## src/rtl/spi_wb_burst_bridge_pkg.sv

```systemverilog
// Shared types for the SPI-to-Wishbone bridge: FSM states, response status
// codes and a small elaboration-time helper.
package spi_wb_bridge_pkg;

    typedef enum logic [2:0] {
        HEADER   = 3'd0,
        WDATA    = 3'd1,
        BUS      = 3'd2,
        RESPONSE = 3'd3,
        DONE     = 3'd4
    } state_t;

    localparam logic [1:0] ST_TIMEOUT = 2'b00;
    localparam logic [1:0] ST_ACK     = 2'b01;
    localparam logic [1:0] ST_ERR     = 2'b10;
    localparam logic [1:0] ST_RTY     = 2'b11;

    function automatic int max_int(input int a, input int b);
        return (a > b) ? a : b;
    endfunction

endpackage

```

## src/rtl/spi_wb_burst_bridge_pin_sync.sv

```systemverilog
// Two-flop synchronisers for the SPI pins plus a one-cycle strobe on each
// falling edge of the synchronised SCK.
module spi_wb_pin_sync (
    input  logic clk_i,
    input  logic rst_i,
    input  logic spi_sck,
    input  logic spi_ss_n,
    input  logic spi_mosi,
    output logic sck_fall,
    output logic ss_n_sync,
    output logic mosi_sync
);

    logic sck_meta, sck_sync, sck_prev;
    logic ss_n_meta;
    logic mosi_meta;

    // Slave select idles high so the bridge starts out deselected.
    always_ff @(posedge clk_i or posedge rst_i) begin
        if (rst_i) begin
            sck_meta  <= 1'b0;
            sck_sync  <= 1'b0;
            sck_prev  <= 1'b0;
            ss_n_meta <= 1'b1;
            ss_n_sync <= 1'b1;
            mosi_meta <= 1'b0;
            mosi_sync <= 1'b0;
        end else begin
            sck_meta  <= spi_sck;
            sck_sync  <= sck_meta;
            sck_prev  <= sck_sync;
            ss_n_meta <= spi_ss_n;
            ss_n_sync <= ss_n_meta;
            mosi_meta <= spi_mosi;
            mosi_sync <= mosi_meta;
        end
    end

    assign sck_fall = sck_prev & ~sck_sync;

endmodule

```

## src/rtl/spi_wb_burst_bridge.sv

```systemverilog
// SPI-slave to Wishbone-master bridge with status frame and bus timeout.
// Define SPI_WB_BURST_EN for auto-incrementing bursts within one ss_n frame.
module spi_wb_burst_bridge
    import spi_wb_bridge_pkg::*;
#(
    parameter int ADDR_W  = 23,
    parameter int DATA_W  = 8,
    parameter int TIMEOUT = 255
) (
    input  logic              clk_i,
    input  logic              rst_i,
    input  logic              spi_sck,
    input  logic              spi_ss_n,
    input  logic              spi_mosi,
    output logic              spi_miso,
    output logic              cyc_o,
    output logic              stb_o,
    output logic              we_o,
    output logic [ADDR_W-1:0] adr_o,
    output logic [DATA_W-1:0] dat_o,
    input  logic              ack_i,
    input  logic              err_i,
    input  logic              rty_i,
    input  logic [DATA_W-1:0] dat_i,
    output logic [2:0]        dbg_state
);

    localparam int HDR_LEN = 1 + ADDR_W;
    localparam int RESP_W  = DATA_W + 3;
    localparam int CNT_W   = $clog2(max_int(1 + ADDR_W, DATA_W + 3)) + 1;
    localparam int TO_W    = $clog2(TIMEOUT + 2);

    logic              sck_fall, ss_n_s, mosi_s;
    state_t            state;
    logic [CNT_W-1:0]  bit_cnt;
    logic [TO_W-1:0]   to_cnt;
    logic [RESP_W-1:0] resp_sr;
    logic [CNT_W-1:0]  resp_last;
    logic              term;
    logic [1:0]        term_st;

    spi_wb_pin_sync u_sync (
        .clk_i     (clk_i),
        .rst_i     (rst_i),
        .spi_sck   (spi_sck),
        .spi_ss_n  (spi_ss_n),
        .spi_mosi  (spi_mosi),
        .sck_fall  (sck_fall),
        .ss_n_sync (ss_n_s),
        .mosi_sync (mosi_s)
    );

    // Wishbone classic handshake: cyc_o/stb_o stay high with adr/we/dat frozen
    // until ack_i, err_i or rty_i is sampled (ack > err > rty) or the timeout hits.
    always_comb begin
        term    = 1'b1;
        term_st = ST_TIMEOUT;
        if (ack_i)
            term_st = ST_ACK;
        else if (err_i)
            term_st = ST_ERR;
        else if (rty_i)
            term_st = ST_RTY;
        else if (!((TIMEOUT != 0) && (to_cnt == TO_W'(TIMEOUT - 1))))
            term = 1'b0;
    end

    // Writes answer with start+status only; reads append the data word.
    assign resp_last = we_o ? CNT_W'(2) : CNT_W'(RESP_W - 1);
    assign stb_o     = cyc_o;
    assign dbg_state = state;

    always_ff @(posedge clk_i or posedge rst_i) begin
        if (rst_i) begin
            state    <= HEADER;
            bit_cnt  <= '0;
            to_cnt   <= '0;
            resp_sr  <= '0;
            spi_miso <= 1'b0;
            cyc_o    <= 1'b0;
            we_o     <= 1'b0;
            adr_o    <= '0;
            dat_o    <= '0;
        end else if (ss_n_s) begin
            // Deselect aborts everything, including an outstanding bus cycle.
            state    <= HEADER;
            bit_cnt  <= '0;
            to_cnt   <= '0;
            spi_miso <= 1'b0;
            cyc_o    <= 1'b0;
        end else begin
            case (state)
                HEADER: if (sck_fall) begin
                    spi_miso      <= 1'b0;
                    {we_o, adr_o} <= {adr_o, mosi_s};
                    if (bit_cnt == CNT_W'(HDR_LEN - 1)) begin
                        bit_cnt <= '0;
                        if (adr_o[ADDR_W-1]) begin
                            state <= WDATA;
                        end else begin
                            state  <= BUS;
                            cyc_o  <= 1'b1;
                            to_cnt <= '0;
                        end
                    end else begin
                        bit_cnt <= bit_cnt + CNT_W'(1);
                    end
                end
                WDATA: if (sck_fall) begin
                    spi_miso <= 1'b0;
                    dat_o    <= {dat_o[DATA_W-2:0], mosi_s};
                    if (bit_cnt == CNT_W'(DATA_W - 1)) begin
                        bit_cnt <= '0;
                        state   <= BUS;
                        cyc_o   <= 1'b1;
                        to_cnt  <= '0;
                    end else begin
                        bit_cnt <= bit_cnt + CNT_W'(1);
                    end
                end
                BUS: begin
                    if (sck_fall)
                        spi_miso <= 1'b0;
                    if (term) begin
                        cyc_o   <= 1'b0;
                        state   <= RESPONSE;
                        bit_cnt <= '0;
                        resp_sr <= {1'b1, term_st, (we_o ? {DATA_W{1'b0}} : dat_i)};
                    end else begin
                        to_cnt <= to_cnt + TO_W'(1);
                    end
                end
                RESPONSE: if (sck_fall) begin
                    spi_miso <= resp_sr[RESP_W-1];
                    resp_sr  <= {resp_sr[RESP_W-2:0], 1'b0};
                    if (bit_cnt == resp_last) begin
                        bit_cnt <= '0;
`ifdef SPI_WB_BURST_EN
                        adr_o <= adr_o + ADDR_W'(1);
                        if (we_o) begin
                            state <= WDATA;
                        end else begin
                            state  <= BUS;
                            cyc_o  <= 1'b1;
                            to_cnt <= '0;
                        end
`else
                        state <= DONE;
`endif
                    end else begin
                        bit_cnt <= bit_cnt + CNT_W'(1);
                    end
                end
                DONE: if (sck_fall) begin
                    spi_miso <= 1'b0;
                end
                default: state <= HEADER;
            endcase
        end
    end

endmodule
```

## config.mk

```make
export PLATFORM = ihp-sg13g2
export DESIGN_NAME = spi_wb_burst_bridge
export DESIGN_NICKNAME = d
export VERILOG_FILES = /design/src/rtl/spi_wb_burst_bridge_pkg.sv /design/src/rtl/spi_wb_burst_bridge_pin_sync.sv /design/src/rtl/spi_wb_burst_bridge.sv
export SDC_FILE = /design/constraint.sdc
export NUM_CORES = 1
export LEC_CHECK = 0
export BUFFER_PORTS_ARGS = -buffer_cell sg13g2_buf_2
export CAP_MARGIN = 0
export CORE_UTILIZATION = 45
export CTS_BUF_LIST = sg13g2_buf_16
export CTS_CLUSTER_DIAMETER = 60
export DETAILED_ROUTE_END_ITERATION = 8
export PLACE_DENSITY = 0.77
export SLEW_MARGIN = 25
export SYNTH_ARGS = -nofsm -noshare
export SYNTH_HDL_FRONTEND = slang
export SYNTH_SLANG_ARGS = --single-unit
```

## constraint.sdc

```tcl
create_clock -name clk_i -period 2.5 [get_ports clk_i]
set_input_delay 0.5 -clock clk_i [delete_from_list [all_inputs] [get_ports clk_i]]
set_output_delay 0.5 -clock clk_i [all_outputs]
set_load 0.005 [all_outputs]
```

# Yosys cells after proc, flatten, opt, wreduce, memory -nomap -nowiden
# Index checks and enable logic that the tools add are counted.
[op_classes] n_addsub=2 n_eq_ne=21 muxes=51 bitwise_logic=3 reduce_logical=14
[op_table] operator="$mux 9" count=7
[op_table] operator="$mux 6" count=8
[op_table] operator="$ne 3x2->1 const B" count=9
[op_table] operator="$pmux 9 s3" count=1
[op_table] operator="$mux 3" count=8
[op_table] operator="$pmux 6 s4" count=1
[op_table] operator="$mux 11" count=2
[op_table] operator="$pmux 11 s2" count=1
[op_table] operator="$pmux 3 s5" count=1
[op_table] operator="$mux 1" count=14
[op_table] operator="$reduce_and 7->1" count=2
[op_table] operator="$add 9x1->9 const B" count=1
[op_table] operator="$eq 9x8->1 const B" count=1
[op_table] operator="$reduce_and 3->1" count=3
[op_table] operator="$mux 2" count=4
[op_table] operator="$mux 8" count=1
[op_table] operator="$reduce_and 8->1" count=1
[op_table] operator="$add 6x1->6 const B" count=1
[op_table] operator="$eq 3x2->1 const B" count=2
[op_table] operator="$eq 6x3->1 const B" count=1
[op_table] operator="$eq 6x4->1" count=1
[op_table] operator="$eq 6x5->1 const B" count=1
[op_table] operator="$reduce_and 5->1" count=1
[op_table] operator="$reduce_bool 5->1" count=1
[op_table] operator="other kinds (16)" count=18
[totals] register_bits=70 input_bits=16 out_inout_bits=38 wordCells=107

# Logic depth before layout (Yosys ltp)
# Gate-level depths: netlist (run 1).
[depth] ltp_word=8 ltp_mapped=8 ltp_nobuf=6

# Cells and area by module
# Synthesis (run 1) repeated with hierarchy kept, for this count alone.
[hier_totals] cells_unflattened=305 hier_area_um2=6049.0
[by_module_without_submodules] mod="spi_wb_burst_bridge" n_inst=1 cells_per_inst=294 area_each_um2=5677.0 seq_area_each_um2=3086.3
[by_module_without_submodules] mod="spi_wb_pin_sync" n_inst=1 cells_per_inst=11 area_each_um2=372.0 seq_area_each_um2=342.9

# Least setup slack after synthesis (run 1)
# No wires, ideal clock.
[synth_path] path_type="in2reg" startpoint="in rty_i" endpoint="reg to_cnt[8]" setup_ns=0.119 arrival_ns=1.280 required_time_ns=2.381 path_slack_ns=1.101 cell_stages=5 n_path_buf=0 path_cell_list="nor3_1 > and2_1 > nand4_1 > a21o_1 > a21o_1"
[synth_via] elab_chain_len=5
[synth_lines] item="start: declaration" line_no="spi_wb_burst_bridge.sv:23" text="input logic rty_i,"
[synth_lines] item="$mux 1" line_no="spi_wb_burst_bridge.sv:62" text="else if (rty_i)"
[synth_lines] item="$mux 1" line_no="spi_wb_burst_bridge.sv:60" text="else if (err_i)"
[synth_lines] item="$mux 1" line_no="spi_wb_burst_bridge.sv:58" text="if (ack_i)"
[synth_lines] item="$ne 3x2->1 (no source line)"
[synth_lines] item="$reduce_and 7->1 (no source line)"
[synth_lines] item="end signal: assignment" line_no="spi_wb_burst_bridge.sv:130" text="to_cnt <= to_cnt + TO_W'(1);"
[synth_lines] item="end: declaration" line_no="spi_wb_burst_bridge.sv:36" text="logic [TO_W-1:0] to_cnt;"
# Every way passes these cells.
# A chain may end at the register's enable or synchronous reset.

# Final worst setup path (run 1)
[layout_path] startpoint="reg to_cnt[3]" endpoint="reg resp_sr[1]"
[layout_via] elab_chain_len=7
[layout_lines] item="$eq 9x8->1" line_no="spi_wb_burst_bridge.sv:64" text="else if (!((TIMEOUT != 0) && (to_cnt == TO_W'(TIMEOUT - 1))))"
[layout_lines] item="$mux 1" line_no="spi_wb_burst_bridge.sv:64"
[layout_lines] item="$mux 1" line_no="spi_wb_burst_bridge.sv:62"
[layout_lines] item="$mux 1" line_no="spi_wb_burst_bridge.sv:60"
[layout_lines] item="$mux 1" line_no="spi_wb_burst_bridge.sv:58"
[layout_lines] item="$ne 2x2->1 (no source line)"
[layout_lines] item="$reduce_and 4->1 (no source line)"
[layout_lines] item="end signal: assignment" line_no="spi_wb_burst_bridge.sv:128" text="resp_sr <= {1'b1, term_st, (we_o ? {DATA_W{1'b0}} : dat_i)};"
[layout_lines] item="end signal: assignment" line_no="spi_wb_burst_bridge.sv:135" text="resp_sr <= {resp_sr[RESP_W-2:0], 1'b0};"
[layout_lines] item="end: declaration" line_no="spi_wb_burst_bridge.sv:37" text="logic [RESP_W-1:0] resp_sr;"
# Every way passes these cells.

==> results by group, run 1 <==
Setup path
  • Crit path capture type: flop
  • Critical path fanouts, max: 6
  • Kind of critical path: flop to flop
  • CP Launch Type: flop
  • Arrival time at the worst endpoint: 1710 ps
  • Required time at the endpoint of the critical path: 2590 ps

Synth
  • Portion of the post-synthesis area used by sequential elements: about 57%
  • Post-synthesis sequential element count: 70
  • Synthesized netlist cell count: 304
  • Most common library cells after synthesis: 70 x sg13g2_dfrbpq_1, 43 x sg13g2_mux2_1, 38 x sg13g2_o21ai_1
  • Number of library cell types mapped by synthesis: 31
  • Cell accounting for the most synthesized area: sg13g2_dfrbpq_1
  • Share of the synthesized area in the top cell type: 57.2%
  • Count of synthesis-stage warnings from yosys: 1
  • Number of nets in the synthesized netlist: 320
  • Most used standard cell by instance count after synthesis: sg13g2_dfrbpq_1
  • Syn Std Cell Area: 0.00600 mm^2
  • Prevailing post-synth register cell: sg13g2_dfrbpq_1
  • Dominant cells by area after synthesis: sg13g2_dfrbpq_1 57%, sg13g2_mux2_1 13%, sg13g2_o21ai_1 5.7%
  • Synthesized area per cell: just under 20 um^2

Job
  • Max-cap check violation count: 0

Clock tree
  • Root Buffer: sg13g2_buf_16
  • # H-tree levels: 4
  • Count of cells resized by post-cts repair: 0
  • CTS tree: built
  • Number of hold buffers added after CTS: 0
  • Clock-pin transition on the worst setup and hold timing paths: 20 ps
  • Cts bufs inserted: 17
  • Maximum root-to-sink buffer count: 2
  • Clk sinks: 70
  • Insertion delay to the later sink of the worst-skew pair: 210 ps
  • Buffers inserted during post-CTS setup optimization: 0

Power and ir drop
  • Power after layout: ~3.8 mW
  • Static Leakage: 407 nW
  • IR Drop Worst-Case VDD: roughly 5.1 mV
  • Total power per unit cell area: between 500 and 600 mW/mm^2

STA
  • Fin. Hold Viols: 0
  • Final Max Slew Viols: 0
  • Rel. slew slack: 75.8%
  • Worst slack on hold paths: 195 ps
  • Final worst path period share: about 65%
  • Peak Freq: 616 MHz
  • Minimum period implied by the final worst setup slack: 1620 ps
  • Final setup viols: 0
  • Worst clock skew: 4.28 ps
  • Setup TNS after final layout: 0 ps
  • RSZ-0062 raised after global routing: false
  • Transition at the pin with the smallest max-transition slack: 606 ps
  • Pins over their fanout limit: 1

Drt
  • Number of vias per cell after detailed routing: 6.38
  • Vias after detailed routing: 2,522
  • Number of DRC violations after detailed-routing iteration 0: 180
  • Detailed-router iteration count before antenna repair: 4
  • Detailed-route wire length per cell: ~25 um
  • Remaining antenna violation count after routing: 0
  • # DRC: 0
  • Wire length reported by the detailed router: 9860 um

Global routing
  • Via count of the first global-routing pass: between 2,000 and 3,000
  • First-pass GRT wire length: 15,700 um
  • Total gr overflow: 0
  • Initial antenna violation count: 0
  • Maximum number of pins on one net before global-route repair: 17
  • Total routing usage reported by global routing: under 10%

Finish
  • Fin cells: 395
  • Fraction of the core area covered by cells at the end of the flow: 56.2%
  • Final Net Count: 403
  • Number of antenna cells inserted: 0
  • Proportion of layout cells with a drive suffix above 1: 19.2%
  • Layout overhead on the synthesized area: 21.9%

Floorplanning
  • Floorplan die width: 150 um
  • Number of I/O pins: 54
  • Number of well taps: 0
  • Die Height: 150 um
  • Starting density of the core: 46.1%
  • Die footprint: 0.0226 mm^2
  • Placeable core region: 0.0130 mm^2
  • Standard-cell rows: 30

Place
  • Count of buffers inserted at the top-level ports: 53
  • Post-DP HPWL: ~7500 um
  • Placer congestion estimate: ~0.5
  • # placed instances: 368

Min path
  • Type of the most critical hold path: flop to flop

Status
  • Violated checks: max-fanout violations
  • Status: finished, violations left
[layer usage]
metal | GRT usage (%) | routed length (um) | vias to the layer above
Metal5 | 0 | 0 | -
Metal4 | 0 | 344 | 0
Metal3 | 9.48 | 4230 | 63
Metal2 | 15.9 | 5280 | 1168
Metal1 | - | - | 1291
[cells by family (layout without fill, tap and decap cells)]
logic type	count (synthesis)	count (layout)	share of synthesized area [%]
muxes	44	44	13.3
and+or+nand+nor	102	102	15.1
xor gates and xnor gates	2	2	0.484
AOI/OAI and AO/OA	63	63	10.2
DFF	70	70	57.2
buffers and inverters	23	114	3.72
[worst max-delay path, stage by stage (launching register included)]
cell             delay [ps]
sg13g2_dfrbpq_1         230
sg13g2_nand3_1          150
sg13g2_or4_1            300
sg13g2_a21oi_2          100
sg13g2_a21oi_2           40
sg13g2_nor3_2           250
sg13g2_buf_1            240
sg13g2_mux2_1           200
[cells in the final DEF, fill, tap and decap left out, types with 2 or more instances in the layout]
cell / Yosys / layout
sg13g2_a22oi_1: 5 / 5
sg13g2_a21oi_2: 2 / 2
sg13g2_buf_16: 0 / 17
sg13g2_nor3_1: 11 / 11
sg13g2_inv_1: 9 / 19
sg13g2_or4_1: 2 / 2
sg13g2_nor2_1: 11 / 11
sg13g2_nor2b_2: 2 / 2
sg13g2_nand2_1: 30 / 30
sg13g2_mux2_1: 43 / 43
sg13g2_nand3b_1: 2 / 2
sg13g2_buf_2: 1 / 53
sg13g2_buf_1: 7 / 25
sg13g2_o21ai_1: 38 / 38
sg13g2_nand3_1: 9 / 9
sg13g2_and2_1: 7 / 7
sg13g2_and3_1: 2 / 2
sg13g2_nand2b_1: 14 / 14
sg13g2_a21oi_1: 12 / 12
sg13g2_dfrbpq_1: 70 / 70
sg13g2_nor2b_1: 5 / 5
sg13g2_nand4_1: 3 / 3
sg13g2_a21o_1: 6 / 6
[sequential cells by signal (all words and copies together) (netlist names), 3 cells and up]
| register | count |
|---|---|
| adr_o | 23 |
| bit_cnt | 6 |
| dat_o | 8 |
| dbg_state | 3 |
| resp_sr | 11 |
| to_cnt | 9 |
[report_power, final]
| part | total [mW] | internal [mW] | switching [mW] |
|---|---|---|---|
| Combinational | 0.541 | 0.269 | 0.273 |
| Sequential | 1.85 | 1.76 | 0.0856 |
| Clock | 1.37 | 0.991 | 0.380 |
| Total | 3.76 | 3.02 | 0.739 |
[metrics by stage]
stage	worst slack, ps	area, um^2
4_1_cts	866	7310
3_3_place_gp	866	6490
3_5_place_dp	811	6490
2_1_floorplan	571	6000
6_report	878	7310
5_1_grt	764	7310
[cell type report]
type | count | area [um^2]
fillers | 700 | 5700
flip-flops and latches | 70 | 3430
multi-input cells | 211 | 2350
clock buffers | 17 | 771
repair buffers | 78 | 662
clock inverters | 10 | 54.4
inverters | 9 | 49.0
[path summary, 6_finish.rpt]
| check | startpoint | endpoint | slack (ps) | cells after the start |
|---|---|---|---|---|
| min reg2reg | u_sync.ss_n_meta$_DFF_PP1_ | u_sync.ss_n_sync$_DFF_PP1_ | 190 | 0 |
| max | to_cnt[3]$_DFFE_PP0P_ | resp_sr[1]$_DFFE_PP0P_ | 880 | 7 |
| min | u_sync.ss_n_meta$_DFF_PP1_ | u_sync.ss_n_sync$_DFF_PP1_ | 190 | 0 |
| max in group asynchronous | rst_i | bit_cnt[1]$_DFFE_PP0P_ | 1300 | 4 |
| min in group asynchronous | rst_i | adr_o[8]$_DFFE_PP0P_ | 630 | 2 |
| max reg2reg | to_cnt[3]$_DFFE_PP0P_ | resp_sr[1]$_DFFE_PP0P_ | 880 | 7 |
Power figures use the tool's default switching activity.
==> run 2: changes to the inputs <==
--- a/config.mk
+++ b/config.mk
@@ -5,13 +5,14 @@
 export SDC_FILE = /design/constraint.sdc
 export NUM_CORES = 1
 export LEC_CHECK = 0
+export ABC_AREA = 1
 export BUFFER_PORTS_ARGS = -buffer_cell sg13g2_buf_2
 export CAP_MARGIN = 0
 export CORE_UTILIZATION = 45
 export CTS_BUF_LIST = sg13g2_buf_16
 export CTS_CLUSTER_DIAMETER = 60
 export DETAILED_ROUTE_END_ITERATION = 8
-export PLACE_DENSITY = 0.77
+export PLACE_DENSITY = 0.8
 export SLEW_MARGIN = 25
 export SYNTH_ARGS = -nofsm -noshare
 export SYNTH_HDL_FRONTEND = slang
==> constraint.sdc (replaced) <==
create_clock -name clk_i -period 1.4 [get_ports clk_i]
set_input_delay 0.28 -clock clk_i [delete_from_list [all_inputs] [get_ports clk_i]]
set_output_delay 0.28 -clock clk_i [all_outputs]
set_load 0.005 [all_outputs]
==> results by group, run 2 <==
Status
  • Status: finished, violations left
  • Violated checks: max-fanout violations

STA
  • Rel. slew slack: between 80% and 90%
  • Transition at the pin with the smallest max-transition slack: about 330 ps
  • Peak Freq: 769 MHz
  • RSZ-0062 raised after global routing: false
  • Setup TNS after final layout: 0 ps
  • Final worst path period share: 92.9%
  • Pins over their fanout limit: 1
  • Worst clock skew: 7.86 ps
  • Fin. Hold Viols: 0
  • Worst Setup Slack, final: between 90 and 100 ps
  • Final Max Slew Viols: 0
  • Final setup viols: 0
  • Worst slack on hold paths: about 160 ps
  • Minimum period implied by the final worst setup slack: 1300 ps

Synth
  • Number of nets in the synthesized netlist: 401
  • Most common library cells after synthesis: 90 x sg13g2_nand2_1, 70 x sg13g2_dfrbpq_1, 42 x sg13g2_inv_1, 42 x sg13g2_o21ai_1, 31 x sg13g2_nor2_1
  • Cell accounting for the most synthesized area: sg13g2_dfrbpq_1
  • Syn Std Cell Area: 0.00605 mm^2
  • Most used standard cell by instance count after synthesis: sg13g2_nand2_1
  • Synthesized netlist cell count: about 390
  • Post-synthesis sequential element count: 70
  • Number of library cell types mapped by synthesis: 27
  • Synthesized area per cell: between 15 and 20 um^2
  • Count of synthesis-stage warnings from yosys: 1
  • Dominant cells by area after synthesis: sg13g2_dfrbpq_1 57%, sg13g2_nand2_1 11%, sg13g2_o21ai_1 6.3%
  • Share of the synthesized area in the top cell type: between 50% and 60%
  • Portion of the post-synthesis area used by sequential elements: a little under three fifths
  • Prevailing post-synth register cell: sg13g2_dfrbpq_1

Setup path
  • Worst-path cell chain: inv_2, nor2_1, nand2_2, inv_1, o21ai_1, nand3_1, buf_1, nand2_1, o21ai_1
  • Critical path fanouts, max: 6
  • Kind of critical path: flop to flop
  • Arrival time at the worst endpoint: 1380 ps
  • Worst path most repeated cell: sg13g2_o21ai_1
  • Top delay family on crit path: simple AND/OR/NAND/NOR gates
  • Startpoint of the worst-slack reg-to-reg timing path: dbg_state[1]$_DFFE_PP0P_
  • Critical path origin: dbg_state[1]$_DFFE_PP0P_
  • Crit path capture: bit_cnt[0]$_DFFE_PP0P_
  • Worst reg2reg path endpoint: bit_cnt[0]$_DFFE_PP0P_
  • Cell type of the slowest stage on the worst timing path: sg13g2_dfrbpq_1
  • CP Launch Type: flop
  • Count of buffer and inverter cells on the critical path: 3
  • Required time at the endpoint of the critical path: 1480 ps
  • Crit path capture type: flop
  • Critical path depth: 9
  • Peak per-stage delay on the critical path: 250 ps
  • Flop2flop setup slack: roughly 99 ps
  • Depth of the worst register-to-register path: 9

Power and ir drop
  • IR Drop Worst-Case VDD: 11.8 mV
  • Static Leakage: between 300 and 400 nW
  • Total power per unit cell area: around 1000 mW/mm^2

Floorplanning
  • Placeable core region: 0.0131 mm^2
  • Die Height: about 150 um
  • Standard-cell rows: 30
  • Starting density of the core: 46.3%
  • Number of I/O pins: 54
  • Floorplan die width: 151 um
  • Number of well taps: 0
  • Die footprint: around 0.023 mm^2

Finish
  • Registers with the most flip-flops: adr_o (23), resp_sr (11), to_cnt (9)
  • Commonest non-fill, non-tap cell in the layout: sg13g2_nand2_1
  • Multi-input combinational cell area: 0.00223 mm^2
  • Area used by sequential logic in the layout: 0.00343 mm^2
  • Fraction of the core area covered by cells at the end of the flow: 57.4%
  • Most frequent cells in the layout: 90 x sg13g2_nand2_1, 70 x sg13g2_dfrbpq_1, 55 x sg13g2_buf_2
  • Proportion of layout cells with a drive suffix above 1: between 10% and 20%
  • Final Net Count: between 400 and 500
  • Layout overhead on the synthesized area: 24.1%
  • Number of flip-flops under the largest register name: 23
  • Fill cells: 711
  • Fin cells: 490
  • Largest register by flop count: adr_o
  • Number of antenna cells inserted: 0

Drt
  • Vias after detailed routing: 2,842
  • Total routed wire length on the Metal2 layer: 5920 um
  • Number of vias per cell after detailed routing: ~5.8
  • Routed Metal4 length: 448 um
  • Wire length reported by the detailed router: 10,800 um
  • Number of DRC violations after detailed-routing iteration 0: between 150 and 200
  • Sum of Metal3 wire segment lengths after detailed routing: around 4500 um
  • # DRC: 0
  • Detailed-router iteration count before antenna repair: 4
  • Remaining antenna violation count after routing: 0
  • Detailed-route wire length per cell: 22.1 um

Clock tree
  • Buffers inserted during post-CTS setup optimization: 0
  • Clk sinks: 70
  • # H-tree levels: 4
  • Count of cells resized by post-cts repair: 0
  • Clock-pin transition on the worst setup and hold timing paths: 20 ps
  • Root Buffer: sg13g2_buf_16
  • CTS tree: built
  • Insertion delay to the later sink of the worst-skew pair: 210 ps
  • Cts bufs inserted: 17
  • Maximum root-to-sink buffer count: 2
  • Number of hold buffers added after CTS: 0

Global routing
  • First-pass GRT wire length: 18,100 um
  • Total routing usage reported by global routing: 7.04%
  • Via count of the first global-routing pass: 2,955
  • Maximum number of pins on one net before global-route repair: 17
  • Total gr overflow: 0
  • Initial antenna violation count: 0

Place
  • Post-DP HPWL: 8280 um
  • Placer congestion estimate: 0.529
  • Post-placement worst setup slack: -55.5 ps
  • # placed instances: 463
  • Count of buffers inserted at the top-level ports: 53

Job
  • Max-cap check violation count: 0

Min path
  • Type of the most critical hold path: input pin to flop
-- run 2: routing by layer --
layer,vias up,GRT usage [%],share of wire [%]
Metal1,1509,-,-
Metal4,0,0.0609,4.1
Metal5,-,0,0
Metal2,1250,18.3,55
Metal3,83,10.7,41
-- run 2: cells by family (layout without fill, tap and decap cells) --
logic type,after synthesis,in the layout,synth area share (%)
AND/OR/NAND/NOR,179,179,24.0
XOR/XNOR,5,5,1.20
multiplexers,2,2,0.600
flip-flops,70,70,56.7
buffers and inverters,57,162,6.45
AO/OA/AOI/OAI,72,72,11.1
-- run 2: power breakdown --
group          switching, mW  internal (mW)
logic                  0.798          0.608
registers              0.305           3.62
clock network          0.684           1.77
-- run 2: worst min path at each step --
stage,start,endpoint,depth (start not counted)
after CTS,spi_mosi,u_sync.mosi_meta$_DFF_PP0_,1
after global placement,u_sync.ss_n_meta$_DFF_PP1_,u_sync.ss_n_sync$_DFF_PP1_,0
after floorplan,u_sync.mosi_meta$_DFF_PP0_,u_sync.mosi_sync$_DFF_PP0_,0
after global routing,spi_mosi,u_sync.mosi_meta$_DFF_PP0_,1
after detailed placement,u_sync.sck_meta$_DFF_PP0_,u_sync.sck_sync$_DFF_PP0_,0
final,spi_mosi,u_sync.mosi_meta$_DFF_PP0_,1
-- run 2: final cells by class --
cell class                 instances  area share [%]
clock buffer                      17            10.3
clock inverter                    10           0.726
inverter                          44            3.26
multi-input combinational        258            29.7
sequential                        70            45.7
timing repair buffer              91            10.3
-- run 2: through the flow --
stage / power (mW) / area, um^2
after global placement: 5.27 / 6680
after floorplan: 4.68 / 6050
after CTS: 7.84 / 7500
after global routing: 8.17 / 7500
final: 7.79 / 7500
after detailed placement: 5.34 / 6680
-- run 2: worst reg2reg max path: cells and delay by family (launching register included) --
kind,cells,stage delay (ps)
buffers and inverters,3,340
AOI/OAI and AO/OA,2,160
and+or+nand+nor,4,430
DFF,1,250
